### src/rtl/serial_borrow_select_subtractor.sv
// ============================================================================
// serial_borrow_select_subtractor
//
// Purpose:
//   Multi-cycle subtractor computing iA - iB - iBorrow, SLICE_WIDTH bits per
//   clock, least significant slice first. Each slice forms A_k + ~B_k for both
//   possible carry-ins in parallel, and the registered carry from the previous
//   slice picks one of them. Subtraction is done as A + ~B + ~borrowIn, so the
//   internal carry is the inverse of the running borrow.
//
// Ports:
//   iClk       clock, all state updates on the rising edge
//   iRst       synchronous active-high reset
//   iValid     operands valid           oReady    block can accept operands
//   iA         minuend                  iB        subtrahend
//   iBorrow    borrow-in at the LSB
//   oValid     result valid             iReady    consumer accepts result
//   oDiff      difference               oBorrow   unsigned borrow-out
//   oOverflow  signed overflow of the wrapped result
//
// Configuration:
//   SUB_SATURATE_EN  when defined, oDiff floors to zero whenever the final
//                    borrow is 1; oBorrow/oOverflow are reported unchanged.
// ============================================================================
module serial_borrow_select_subtractor #(
  parameter int DATA_WIDTH  = 8,
  parameter int SLICE_WIDTH = 2
) (
  input  logic                  iClk,
  input  logic                  iRst,
  input  logic                  iValid,
  output logic                  oReady,
  input  logic [DATA_WIDTH-1:0] iA,
  input  logic [DATA_WIDTH-1:0] iB,
  input  logic                  iBorrow,
  output logic                  oValid,
  input  logic                  iReady,
  output logic [DATA_WIDTH-1:0] oDiff,
  output logic                  oBorrow,
  output logic                  oOverflow
);

  localparam int NUM_SLICES = DATA_WIDTH / SLICE_WIDTH;
  localparam int CNT_W      = (NUM_SLICES > 1) ? $clog2(NUM_SLICES) : 1;
  localparam logic [CNT_W-1:0] LAST_SLICE = CNT_W'(NUM_SLICES - 1);

  typedef enum logic [1:0] {
    IDLE,
    RUN,
    DONE
  } stateT;

  stateT state;
  stateT stateNext;

  logic [DATA_WIDTH-1:0]  aReg;
  logic [DATA_WIDTH-1:0]  bReg;
  logic [DATA_WIDTH-1:0]  resReg;
  logic [DATA_WIDTH-1:0]  resNext;
  logic [DATA_WIDTH-1:0]  diffFinal;
  logic [CNT_W-1:0]       sliceCnt;
  logic                   carry;
  logic [SLICE_WIDTH-1:0] aSlice;
  logic [SLICE_WIDTH-1:0] bSlice;
  logic [SLICE_WIDTH:0]   sumNoCarry;
  logic [SLICE_WIDTH:0]   sumWithCarry;
  logic [SLICE_WIDTH:0]   sumSel;
  logic                   acceptOp;
  logic                   lastSlice;

  assign acceptOp  = iValid && oReady;
  assign lastSlice = (sliceCnt == LAST_SLICE);

  // Slice arithmetic: both carry-in cases are formed up front so the
  // registered carry only has to drive a mux, not a ripple chain.
  always_comb begin
    aSlice       = aReg[sliceCnt*SLICE_WIDTH +: SLICE_WIDTH];
    bSlice       = bReg[sliceCnt*SLICE_WIDTH +: SLICE_WIDTH];
    sumNoCarry   = {1'b0, aSlice} + {1'b0, ~bSlice};
    sumWithCarry = {1'b0, aSlice} + {1'b0, ~bSlice} + (SLICE_WIDTH + 1)'(1);
    sumSel       = carry ? sumWithCarry : sumNoCarry;
    resNext      = resReg;
    resNext[sliceCnt*SLICE_WIDTH +: SLICE_WIDTH] = sumSel[SLICE_WIDTH-1:0];
  end

  // A final carry of 0 means the subtraction borrowed; the saturating build
  // floors the reported difference to zero in that case.
  always_comb begin
    diffFinal = resNext;
`ifdef SUB_SATURATE_EN
    if (!sumSel[SLICE_WIDTH]) begin
      diffFinal = '0;
    end
`endif
  end

  // State register for the IDLE -> RUN -> DONE handshake sequence.
  always_ff @(posedge iClk) begin
    if (iRst) begin
      state <= IDLE;
    end else begin
      state <= stateNext;
    end
  end

  // Next-state and handshake outputs; RUN always takes exactly NUM_SLICES
  // cycles, there is no early exit.
  always_comb begin
    stateNext = state;
    oReady    = 1'b0;
    oValid    = 1'b0;
    case (state)
      IDLE: begin
        oReady = 1'b1;
        if (iValid) begin
          stateNext = RUN;
        end
      end
      RUN: begin
        if (lastSlice) begin
          stateNext = DONE;
        end
      end
      DONE: begin
        oValid = 1'b1;
        if (iReady) begin
          stateNext = IDLE;
        end
      end
      default: stateNext = IDLE;
    endcase
  end

  // Datapath: operands captured on accept, one slice retired per RUN cycle,
  // and the result registers loaded on the last slice so they stay frozen
  // through DONE and the following IDLE.
  always_ff @(posedge iClk) begin
    if (iRst) begin
      aReg      <= '0;
      bReg      <= '0;
      resReg    <= '0;
      sliceCnt  <= '0;
      carry     <= 1'b0;
      oDiff     <= '0;
      oBorrow   <= 1'b0;
      oOverflow <= 1'b0;
    end else begin
      case (state)
        IDLE: begin
          if (acceptOp) begin
            aReg     <= iA;
            bReg     <= iB;
            resReg   <= '0;
            sliceCnt <= '0;
            carry    <= ~iBorrow;
          end
        end
        RUN: begin
          resReg   <= resNext;
          carry    <= sumSel[SLICE_WIDTH];
          sliceCnt <= sliceCnt + CNT_W'(1);
          if (lastSlice) begin
            oDiff     <= diffFinal;
            oBorrow   <= ~sumSel[SLICE_WIDTH];
            oOverflow <= (aReg[DATA_WIDTH-1] != bReg[DATA_WIDTH-1]) &&
                         (resNext[DATA_WIDTH-1] != aReg[DATA_WIDTH-1]);
          end
        end
        default: ;
      endcase
    end
  end

endmodule

### config.mk
export PLATFORM = ihp-sg13g2
export DESIGN_NAME = serial_borrow_select_subtractor
export DESIGN_NICKNAME = d
export VERILOG_FILES = /design/src/rtl/serial_borrow_select_subtractor.sv
export SDC_FILE = /design/constraint.sdc
export NUM_CORES = 1
export LEC_CHECK = 0
export BUFFER_PORTS_ARGS = -buffer_cell sg13g2_buf_2
export CAP_MARGIN = 20
export CORE_UTILIZATION = 50
export DETAILED_ROUTE_END_ITERATION = 8
export PLACE_DENSITY = 0.77
export SYNTH_ARGS = -nofsm -noshare
export SYNTH_HDL_FRONTEND = slang
export SYNTH_SLANG_ARGS = --single-unit
### constraint.sdc
create_clock -name iClk -period 1.2 [get_ports iClk]
set_input_delay 0.18 -clock iClk [delete_from_list [all_inputs] [get_ports iClk]]
set_output_delay 0.18 -clock iClk [all_outputs]
set_load 0.005 [all_outputs]
Word level (Yosys, flattened, before mapping). Index checks and enable logic that the tools add are counted. Widths: inputs -> output; s select.

Reduce and logical (&&, ||, !) cells: 8. Shifts and indexed selects: 4. Equality and inequality tests: 9. Bitwise operators: 3. Add/sub/neg operators: 4. Mux-type cells: 14.

Operator list (number): $neg 3->34 (1); $shift 2x34->8 const A (1); $shiftx 2x34->8 (1); $pmux 8 s2 (1); $shiftx 8x4->2 (2); $bwmux 8 (1); $mux 2 (4); $mux 8 (1); $ne 2x2->1 const B (4); $pmux 2 s3 (1); $reduce_and 2->1 (3); $eq 2x2->1 const B (2); $pmux 2 s2 (1); $add 2x2->3 (1); $add 3x1->3 const B (1); $mux 1 (3); $mux 3 (1); $reduce_and 3->1 (1); $add 2x1->2 const B (1); $eq 2x1->1 const B (1); $logic_and 1x1->1 (2); $logic_not 2->1 (1); $ne 1x1->1 (2); $not 1->1 (2); 3 further kinds (3).

Word-level logic and storage cells: 51. Output and inout bits: 12. Register bits after elaboration: 39. Input bits: 21.

Depth between registers and ports, before layout. Gate-level depths: netlist of run 1.

Depth after elaboration: 9. Depth in mapped cells: 7. Gate-level depth less buffers: 6.

Worst setup path before layout of run 1. No wires, ideal clock.

Kind: reg2reg. Start: register sliceCnt[0]. End: register oOverflow. Path slack: -0.064 ns. Stages on the path, launching flop included: 8. Path buffers: 1. Arrival: 1.142 ns. Required time: 1.078 ns. Setup time: 0.122 ns. Cell sequence: dfrbpq_1 > buf_16 > mux4_1 > nand2b_1 > nor2b_1 > xnor2_1 > mux2_1 > a21oi_2.

Longest elaborated chain between the ends: 9.

Ends and longest elaborated chain: from (decl) (line 61) `logic [CNT_W-1:0] sliceCnt;`; from (signal assigned) (line 161) `sliceCnt <= sliceCnt + CNT_W'(1);`; $shiftx 8x4->2 (line 78) `bSlice = bReg[sliceCnt*SLICE_WIDTH +: SLICE_WIDTH];`; $not 2->2 (line 79, 80); $add 2x2->3 (line 79, 80); $add 3x1->3 (line 80) `sumWithCarry = {1'b0, aSlice} + {1'b0, ~bSlice} + (SLICE_WIDTH + 1)'(1);`; $mux 3 (line 81) `sumSel = carry ? sumWithCarry : sumNoCarry;`; $shiftx 2x34->8 (line 83) `resNext[sliceCnt*SLICE_WIDTH +: SLICE_WIDTH] = sumSel[SLICE_WIDTH-1:0];`; $bwmux 8 (line 83); $ne 1x1->1 (line 166) `(resNext[DATA_WIDTH-1] != aReg[DATA_WIDTH-1]);`; $logic_and 1x1->1 (line 165) `oOverflow <= (aReg[DATA_WIDTH-1] != bReg[DATA_WIDTH-1]) &&`; to (signal assigned) (line 165); to (decl) (line 40) `output logic oOverflow`.

Several ways; a longest one is shown, not always the timed one. A chain may end at the register's enable or synchronous reset.

Worst setup path after layout of run 1.
Start: register sliceCnt[0]. End: register resReg[5].

Longest elaborated chain between the ends: 8.

Ends and longest elaborated chain: $shiftx 8x4->2 (line 78); $not 2->2 (line 79, 80); $add 2x2->3 (line 79, 80); $add 3x1->3 (line 80); $mux 3 (line 81); $shiftx 2x34->8 (line 83); $bwmux 8 * (line 83); $pmux 8 s2 * (line 148) `case (state)`; to (signal assigned) (line 159) `resReg <= resNext;`; to (decl) (line 58) `logic [DATA_WIDTH-1:0] resReg;`.

Mark *: on every way between the ends. The rest lies on a longest branch, timed or not.

==> impl_metrics.yaml, run 1 <==
run_status:
  status: "finished, violations left"
  violations: "setup timing"
grt:
  overflow: 0
  grt_max_degree: 9
  antenna_found_initial: 0
  grt_pass1_vias: 1497
  grt_pass1_wl_mm: 8.72
  grt.total_usage_pct: 5.79
sta:
  drv_fanout: 0
  setup_tns_ns: -0.396
  hold_violations: 0
  setup_viol: 10
  skew_ns: 0.00531
  fmaxAchievable_mhz: 795
  min_period_ns: 1.26
  worst_slack_ns: -0.0583
  final_max_slew_viol_count: 0
  timing.hold.ws_ns: 0.107
  grt_setup_unrepaired: "yes"
  layout_worst_path_cycle_share_pct: 105
  worst_pin_slew_ns: 0.268
  slew_headroom_pct: 89.3
routing:
  vias_per_cell: 4.96
  drt_wl_total_mm: 5.31
  wl_per_cell_um: 18.6
  drt_iter0_markers: 52
  dr_total_vias: 1419
  antenna_left: 0
  metal3WireLength_mm: 2.20
  firstDrtPassIters: 4
  drc: 0
  route.metal4.wl_um: 60
  wl_metal2_mm: 3.05
place:
  dp_hpwl_mm: 4.22
  routabilityCongestion: 0.481
  dp_slack_ns: -0.0942
  port_buffers: 32
synth:
  synth.largest_area_cell: "dfrbpq_1"
  syn_inst: 193
  synth_top_cell_area_share_pct: 55.0
  ys_warn_count: 1
  netlist_top_cells_area: "dfrbpq_1 (55%), nand2_1 (12%), a21oi_1 (8.5%)"
  syn_avg_cell_area_um2: 17.1
  seq_area_frac_synth_pct: 55.0
  ys_types: 20
  ys_ff_latch: 37
  synth_area_mm2: 0.00330
power_and_ir_drop:
  p_per_area_mw_per_mm2: 634
  p_int_mw: 2.15
  vdd_ir_drop_max_v: 0.00621
  p_clk_share_pct: 23.3
  power_frac_comb_pct: 8.9
  seq_power_share_pct: 67.8
  switching_share_pct: 16.5
  p_sw_mw: 0.425
  p_leak_nw: 158
  p_total_mw: 2.58
floorplan:
  die_x_um: 116
  rows: 21
  well_tap_count: 0
  core_mm2: 0.00640
  dieArea_mm2: 0.0135
  initial_core_util_pct: 51.5
  die_h_um: 116
  io_pins: 33
cells_and_area:
  layout_commonest_cell: "nand2_1"
  drive_gt1_share_pct: 18.5
  num_antenna_cells: 0
  area_growth_pct: 23.3
  layout_common_cells: "nand2_1 (54), tiehi (37), dfrbpq_1 (36)"
  layout.nets: 302
job:
  max-cap-violations: 0
setup_path:
  rrSetupSlack_ns: -0.06
  r2r_end: "resReg[5]$_SDFFE_PP0P_"
  worstReg2RegStart: "sliceCnt[0]$_SDFFE_PP0P_"
  cpMaxStageDelayCell: "mux4_1"
  slowest_delay_ns: 0.27
  cp.depth: 7
  cp-end-kind: "flip-flop"
  reg2regPathDepth: 7
  crit_required_ns: 1.30
  path_delay_family: "multiplexers"
  worstPathArrival_ns: 1.35
  path_buf_inv: 1
  startpoint_type: "flip-flop"
  cp_cell_sequence: "mux4_1 -> nand2b_2 -> a21oi_2 -> xnor2_1 -> buf_2 -> nand3_1 -> a21oi_1"
  critPathKind: "flip-flop to flip-flop"
  path_max_fanout: 5
clocking:
  root_buffer: "buf_4"
  cts_tree: "built"
  htree_levels: 3
  cts_buffers: 9
  cts_sinks: 37
  clockBufferDepth: 2
  clkLatencyLatePin_ns: 0.22
  cts.reportedPaths.clkPinSlew_ns: 0.04
hold_path:
  hp-start: "iRst"
  hold_depth: 2
  hold_path.class: "primary input to flip-flop"
  hold_end: "resReg[1]$_SDFFE_PP0P_"
-- worst max-delay path by stage --
stage                             startpoint  slack, ns                      to
global route        sliceCnt[0]$_SDFFE_PP0P_      -0.16  resReg[1]$_SDFFE_PP0P_
floorplan           sliceCnt[0]$_SDFFE_PP0P_      -0.03  oOverflow$_SDFFE_PP0P_
CTS                 sliceCnt[0]$_SDFFE_PP0P_      -0.06  resReg[5]$_SDFFE_PP0P_
detailed placement  sliceCnt[0]$_SDFFE_PP0P_      -0.09  resReg[5]$_SDFFE_PP0P_
finish              sliceCnt[0]$_SDFFE_PP0P_      -0.06  resReg[5]$_SDFFE_PP0P_
global placement    sliceCnt[0]$_SDFFE_PP0P_      -0.02  resReg[5]$_SDFFE_PP0P_
-- through the flow --
step	cells	util (%)	instance area, um2
after floorplan	229	-	3560
after global placement	268	60.3	3860
after detailed placement	268	60.3	3860
after CTS	285	63.3	4050
after global routing	286	63.5	4070
final	286	63.5	4070
-- power by group through the flow --
stage	Clock, mW	Combinational (mW)	Sequential [mW]
after global routing	0.662	0.255	1.75
after detailed placement	0	0.217	1.77
after global placement	0	0.211	1.77
final	0.601	0.229	1.75
after CTS	0.621	0.223	1.75
after floorplan	0	0.167	1.76
-- cells in the mapped netlist --
cell type and count:
inv_1 1, nand2_1 55, a21oi_2 2, nor2b_1 7
a21oi_1 31, mux4_1 4, xnor2_1 3, tiehi 1
o21ai_1 8, buf_8 1, and2_1 5, mux2_1 1
nor2_1 13, a22oi_1 4, buf_1 9, buf_16 1
nand3_1 3, nand2b_1 6, nand2b_2 1, dfrbpq_1 37
-- flip-flops by register name, summed over array words and instances (netlist names) --
register	flops
sliceCnt	2
aReg	8
resReg	6
oBorrow	1
carry	1
bReg	8
oDiff	8
state	2
oOverflow	1
-- repair_timing --
action	in CTS	in global routing
pin swaps	7	6
resized for setup	3	2
setup buffers	1	2
cloned	0	0
endpoints found under the setup margin	11	12
hold buffers	0	0
-- kinds of logic (layout without fill, tap and decap cells) --
| group | count (synthesis) | after routing | synth area share, % |
|---|---|---|---|
| AO/OA/AOI/OAI | 45 | 45 | 12.9 |
| XOR/XNOR | 3 | 3 | 1.32 |
| other | 1 | 37 | 0.220 |
| AND/OR/NAND/NOR | 90 | 90 | 21.2 |
| multiplexers | 5 | 5 | 5.17 |
| flip-flops | 37 | 37 | 55.0 |
| buffers and inverters | 12 | 69 | 4.24 |
-- final cells by class --
class | count | area, um2
Inverter | 1 | 5.44
Multi-Input combinational cell | 143 | 1350
Fill cell | 369 | 2340
Tie cell | 37 | 269
Clock inverter | 3 | 16.3
Clock buffer | 13 | 160
Sequential cell | 37 | 1810
Timing Repair Buffer | 52 | 448
-- layer usage --
metal | global-route usage, % | vias to the layer above | part of all wire (%)
Metal1 | - | 821 | -
Metal2 | 15.5 | 583 | 57
Metal3 | 8.58 | 15 | 41
Metal4 | 0 | 0 | 1.1
Metal5 | 0 | - | 0
No activity file was read; power rests on OpenSTA's default activity.
==> inputs of run 2 (changes only) <==
CTS_BUF_LIST = sg13g2_buf_4 sg13g2_buf_8 sg13g2_buf_16   (was unset)
==> run 2 against run 1 <==
Net effect:
- combinational power about the same
- global-route usage down 0.090 points
- clock skew about the same
- fmax down 0.37%
- largest power group unchanged
- the run still ends with setup timing unresolved
- register-to-register slack about the same
- clock power down 4.2%
- setup slack worse by 0.0047 ns
- first-iteration DRC count down 9.6%
- final area down 0.18%
- hold slack better by 0.00062 ns
- critical path depth unchanged
==> impl_metrics.yaml, run 2 (synthesis gave the netlist of run 1 again) <==
run_status:
  status: "finished, violations left"
  violations: "setup timing"
sta:
  skew_ns: 0.00560
  layout_worst_path_cycle_share_pct: 105
  drv_fanout: 0
  worst_pin_slew_ns: 0.258
  hold_violations: 0
  grt_setup_unrepaired: "yes"
  setup_viol: 10
  final_max_slew_viol_count: 0
  slew_headroom_pct: 89.7
  worst_slack_ns: -0.0629
  min_period_ns: 1.26
  fmaxAchievable_mhz: 792
place:
  routabilityCongestion: 0.481
  placed_cells: 268
  port_buffers: 32
  dp_hpwl_mm: 4.22
  dpl_cell_area_mm2: 0.00386
floorplan:
  die_x_um: 116
  core_mm2: 0.00640
  dieArea_mm2: 0.0135
  io_pins: 33
  initial_core_util_pct: 51.5
  well_tap_count: 0
  rows: 21
  die_h_um: 116
routing:
  wl_per_cell_um: 18.3
  dr_total_vias: 1411
  drc: 0
  metal3WireLength_mm: 2.18
  drt_iter0_markers: 47
  firstDrtPassIters: 5
  drt_wl_total_mm: 5.24
  route.metal4.wl_um: 53
  vias_per_cell: 4.93
  wl_metal2_mm: 3.00
  antenna_left: 0
cells_and_area:
  layout_common_cells: "nand2_1 (54), tiehi (37), dfrbpq_1 (36)"
  layout.nets: 302
  layout_commonest_cell: "nand2_1"
  area_growth_pct: 23.0
  fin_cells: 286
  top_regs: "aReg: 8 flops, bReg: 8 flops, oDiff: 8 flops"
  num_antenna_cells: 0
  drive_gt1_share_pct: 18.5
  final_area_mm2: 0.00406
setup_path:
  worstPathArrival_ns: 1.36
  crit_required_ns: 1.30
  cp-end-kind: "flip-flop"
  startpoint_type: "flip-flop"
  critPathKind: "flip-flop to flip-flop"
  path_max_fanout: 5
hold_path:
  hold_path.class: "primary input to flip-flop"
clocking:
  cts_sinks: 37
  root_buffer: "buf_4"
  clkLatencyLatePin_ns: 0.22
  cts_tree: "built"
  clockBufferDepth: 2
  htree_levels: 3
  cts.reportedPaths.clkPinSlew_ns: 0.04
  cts_buffers: 9
job:
  max-cap-violations: 0
grt:
  overflow: 0
  grt_pass1_wl_mm: 8.61
  grt_max_degree: 9
  antenna_found_initial: 0
  grt.total_usage_pct: 5.70
  grt_pass1_vias: 1494
power_and_ir_drop:
  vdd_ir_drop_max_v: 0.00625
  p_total_mw: 2.55
  p_leak_nw: 159
  p_per_area_mw_per_mm2: 629
-- run 2: changes by cell type in the layout (fill, tap and decap cells not counted), sizes merged --
cell | previous run | this run
inv | 4 | 8
buf | 65 | 61
-- run 2: power breakdown --
part / switching, mW / internal (mW)
combinational: 0.120 / 0.110
clock: 0.284 / 0.292
sequential: 0.0230 / 1.72
total: 0.427 / 2.13
-- run 2: layout make-up --
class	count	area, um2
tie	37	269
fill	368	2340
clock buffer	9	131
inverter	1	5.44
multi-input combinational	143	1350
sequential	37	1810
clock inverter	7	38.1
timing repair buffer	52	448
-- run 2: worst paths after layout --
check                           start                     end  slack, ns  cells after the start
max          sliceCnt[0]$_SDFFE_PP0P_  resReg[4]$_SDFFE_PP0P_      -0.06                      7
min                              iRst  resReg[1]$_SDFFE_PP0P_       0.11                      2
max reg2reg  sliceCnt[0]$_SDFFE_PP0P_  resReg[4]$_SDFFE_PP0P_      -0.06                      7
min reg2reg     oDiff[1]$_SDFFE_PP0P_   oDiff[1]$_SDFFE_PP0P_       0.30                      2
-- run 2: critical path, stage by stage, from the launching register on --
cell      delay (ns)
dfrbpq_2        0.25
mux4_1          0.29
buf_1           0.10
xnor2_1         0.11
xnor2_1         0.12
nor2_2          0.12
a22oi_1         0.10
nor2_1          0.06
-- run 2: stage by stage --
step	TNS, ns	utilization [%]	setup WS [ns]	hold slack, ns
global route	-1.25	63.4	-0.160	0.0997
CTS	-0.362	63.2	-0.0645	0.0991
global placement	-0.0524	60.3	-0.0184	0.284
finish	-0.415	63.4	-0.0629	0.107
floorplan	-0.0281	-	-0.0281	0.273
detailed placement	-0.556	60.3	-0.0942	0.289
-- run 2: routing by layer --
metal	up-vias	track usage (%)	share of wire (%)
Metal3	13	8.56	42
Metal5	-	0	0
Metal2	578	15.1	57
Metal4	0	0	1.0
Metal1	820	-	-
-- run 2: repair_timing --
action | in CTS | in global routing
pin swaps | 7 | 6
resized for setup | 3 | 2
setup endpoints to repair | 11 | 11
hold buffers | 0 | 0
setup buffers | 1 | 2
==> inputs of run 3 (changes only) <==
BUFFER_PORTS_ARGS = unset   (was -buffer_cell sg13g2_buf_2)
DONT_BUFFER_PORTS = 1   (was unset)
PLACE_DENSITY = 0.71   (was 0.77)
==> run 3 against run 2 <==
Net effect:
- the run still ends with setup timing unresolved
- hold slack worse by 0.10 ns
- combinational power shrank 14%
- critical path depth unchanged
- clock-buffer cell count unchanged
- utilization fell by 4.7 points
- setup slack got worse by 0.040 ns
- critical endpoint is now oOverflow$_SDFFE_PP0P_
==> impl_metrics.yaml, run 3 (synthesis gave the netlist of run 1 again) <==
floorplan:
  core_mm2: 0.00640
  die_h_um: 116
  die_x_um: 116
  io_pins: 33
  dieArea_mm2: 0.0135
  well_tap_count: 0
  rows: 21
  initial_core_util_pct: 51.5
run_status:
  status: "finished, violations left"
  violations: "setup timing"
clocking:
  clkLatencyLatePin_ns: 0.22
  postCtsHoldBufs: 0
  cts.reportedPaths.clkPinSlew_ns: 0.04
  root_buffer: "buf_4"
  htree_levels: 3
  cts_sinks: 37
  cts_buffers: 9
  cts_tree: "built"
  clockBufferDepth: 2
setup_path:
  crit_top_cell: "a21oi_2"
  startpoint: "sliceCnt[0]$_SDFFE_PP0P_"
  path_buf_inv: 1
  cpMaxStageDelayCell: "mux4_1"
  path_delay_family: "multiplexers"
  cp_cell_sequence: "mux4_1 -> nand2b_2 -> a21oi_2 -> xnor2_1 -> buf_1 -> mux2_1 -> a21oi_2"
  critPathKind: "flip-flop to flip-flop"
  worstPathArrival_ns: 1.41
  slowest_delay_ns: 0.27
  crit_required_ns: 1.31
  startpoint_type: "flip-flop"
  cp-endpoint: "oOverflow$_SDFFE_PP0P_"
  worstReg2RegStart: "sliceCnt[0]$_SDFFE_PP0P_"
  path_max_fanout: 5
  rrSetupSlack_ns: -0.10
  r2r_end: "oOverflow$_SDFFE_PP0P_"
  reg2regPathDepth: 7
  cp.depth: 7
  cp-end-kind: "flip-flop"
grt:
  overflow: 0
  grt_pass1_wl_mm: 8.31
  grt_max_degree: 37
  antenna_found_initial: 0
  grt_pass1_vias: 1412
  grt.total_usage_pct: 5.61
cells_and_area:
  final_core_util_pct: 58.7
  layout_common_cells: "nand2_1 (54), tiehi (37), dfrbpq_1 (36)"
  final_area_mm2: 0.00376
  area_growth_pct: 13.9
  top_regs: "aReg: 8 flops, bReg: 8 flops, oDiff: 8 flops"
  layout.nets: 267
  layout_commonest_cell: "nand2_1"
  num_antenna_cells: 0
  drive_gt1_share_pct: 8.76
job:
  max-cap-violations: 0
place:
  port_buffers: 0
  dpl_cell_area_mm2: 0.00353
  dp_slack_ns: -0.0496
  routabilityCongestion: 0.475
  dp_hpwl_mm: 3.95
routing:
  antenna_left: 0
  drt_iter0_markers: 65
  dr_total_vias: 1355
  wl_per_cell_um: 21.0
  drt_wl_total_mm: 5.27
  drc: 0
  vias_per_cell: 5.40
  firstDrtPassIters: 4
sta:
  final_max_slew_viol_count: 0
  worst_slack_ns: -0.102
  grt_setup_unrepaired: "yes"
  worst_pin_slew_ns: 0.277
  slew_headroom_pct: 89.0
  hold_violations: 0
  fmaxAchievable_mhz: 768
  skew_ns: 0.00460
  setup_viol: 11
  min_period_ns: 1.30
  layout_worst_path_cycle_share_pct: 109
  drv_fanout: 0
hold_path:
  hold_path.class: "primary input to flip-flop"
power_and_ir_drop:
  p_total_mw: 2.53
  p_per_area_mw_per_mm2: 674
  vdd_ir_drop_max_v: 0.00821
  p_leak_nw: 173
[run 3: cell types whose count changed in the layout (fill, tap and decap cells not counted), sizes merged]
cell  change
buf      -35
[run 3: how the worst min path moves through the flow]
stage	start	end	slack [ns]	depth (start not counted)
after floorplan	resReg[1]$_SDFFE_PP0P_	oDiff[1]$_SDFFE_PP0P_	0.27	2
after global placement	iRst	oDiff[2]$_SDFFE_PP0P_	0.25	1
after detailed placement	iRst	oDiff[1]$_SDFFE_PP0P_	0.25	1
after CTS	iRst	oDiff[0]$_SDFFE_PP0P_	0.005	1
after global routing	iRst	resReg[2]$_SDFFE_PP0P_	-0.01	1
final	iRst	resReg[1]$_SDFFE_PP0P_	0.006	1
[run 3: layer usage]
layer   GRT usage [%]  routed length (um)  share of wire [%]  up-vias
Metal4              0                  47               0.89        0
Metal2           15.5                3020                 57      589
Metal3           7.98                2200                 42       14
Metal5              0                   0                  0        -
Metal1              -                   -                  -      752
[run 3: cell type report]
cell class / instances / area [um2]
tie: 37 / 269
clock buffer: 9 / 131
timing repair buffer: 17 / 134
sequential: 37 / 1810
inverter: 1 / 5.44
clock inverter: 7 / 38.1
fill: 377 / 2650
multi-input combinational: 143 / 1360
[run 3: per-stage QoR]
stage	hold slack, ns	TNS, ns	cells
detailed placement	0.248	-0.169	231
floorplan	0.273	-0.0281	229
finish	0.00609	-0.405	251
CTS	0.00546	-0.117	249
global placement	0.247	-0.00184	231
global route	-0.0100	-1.25	251
[run 3: repair_timing]
item / 4_1_cts / 5_1_grt
cloned: 0 / 0
setup buffers: 2 / 4
hold endpoints to repair: 0 / 20
resized for setup: 1 / 6
pin swaps: 4 / 8
endpoints found under the setup margin: 6 / 11
[run 3: power breakdown]
part	total, mW	switching, mW	internal, mW
clock network	0.586	0.293	0.292
registers	1.75	0.0249	1.72
logic	0.196	0.103	0.0932
total	2.53	0.421	2.11
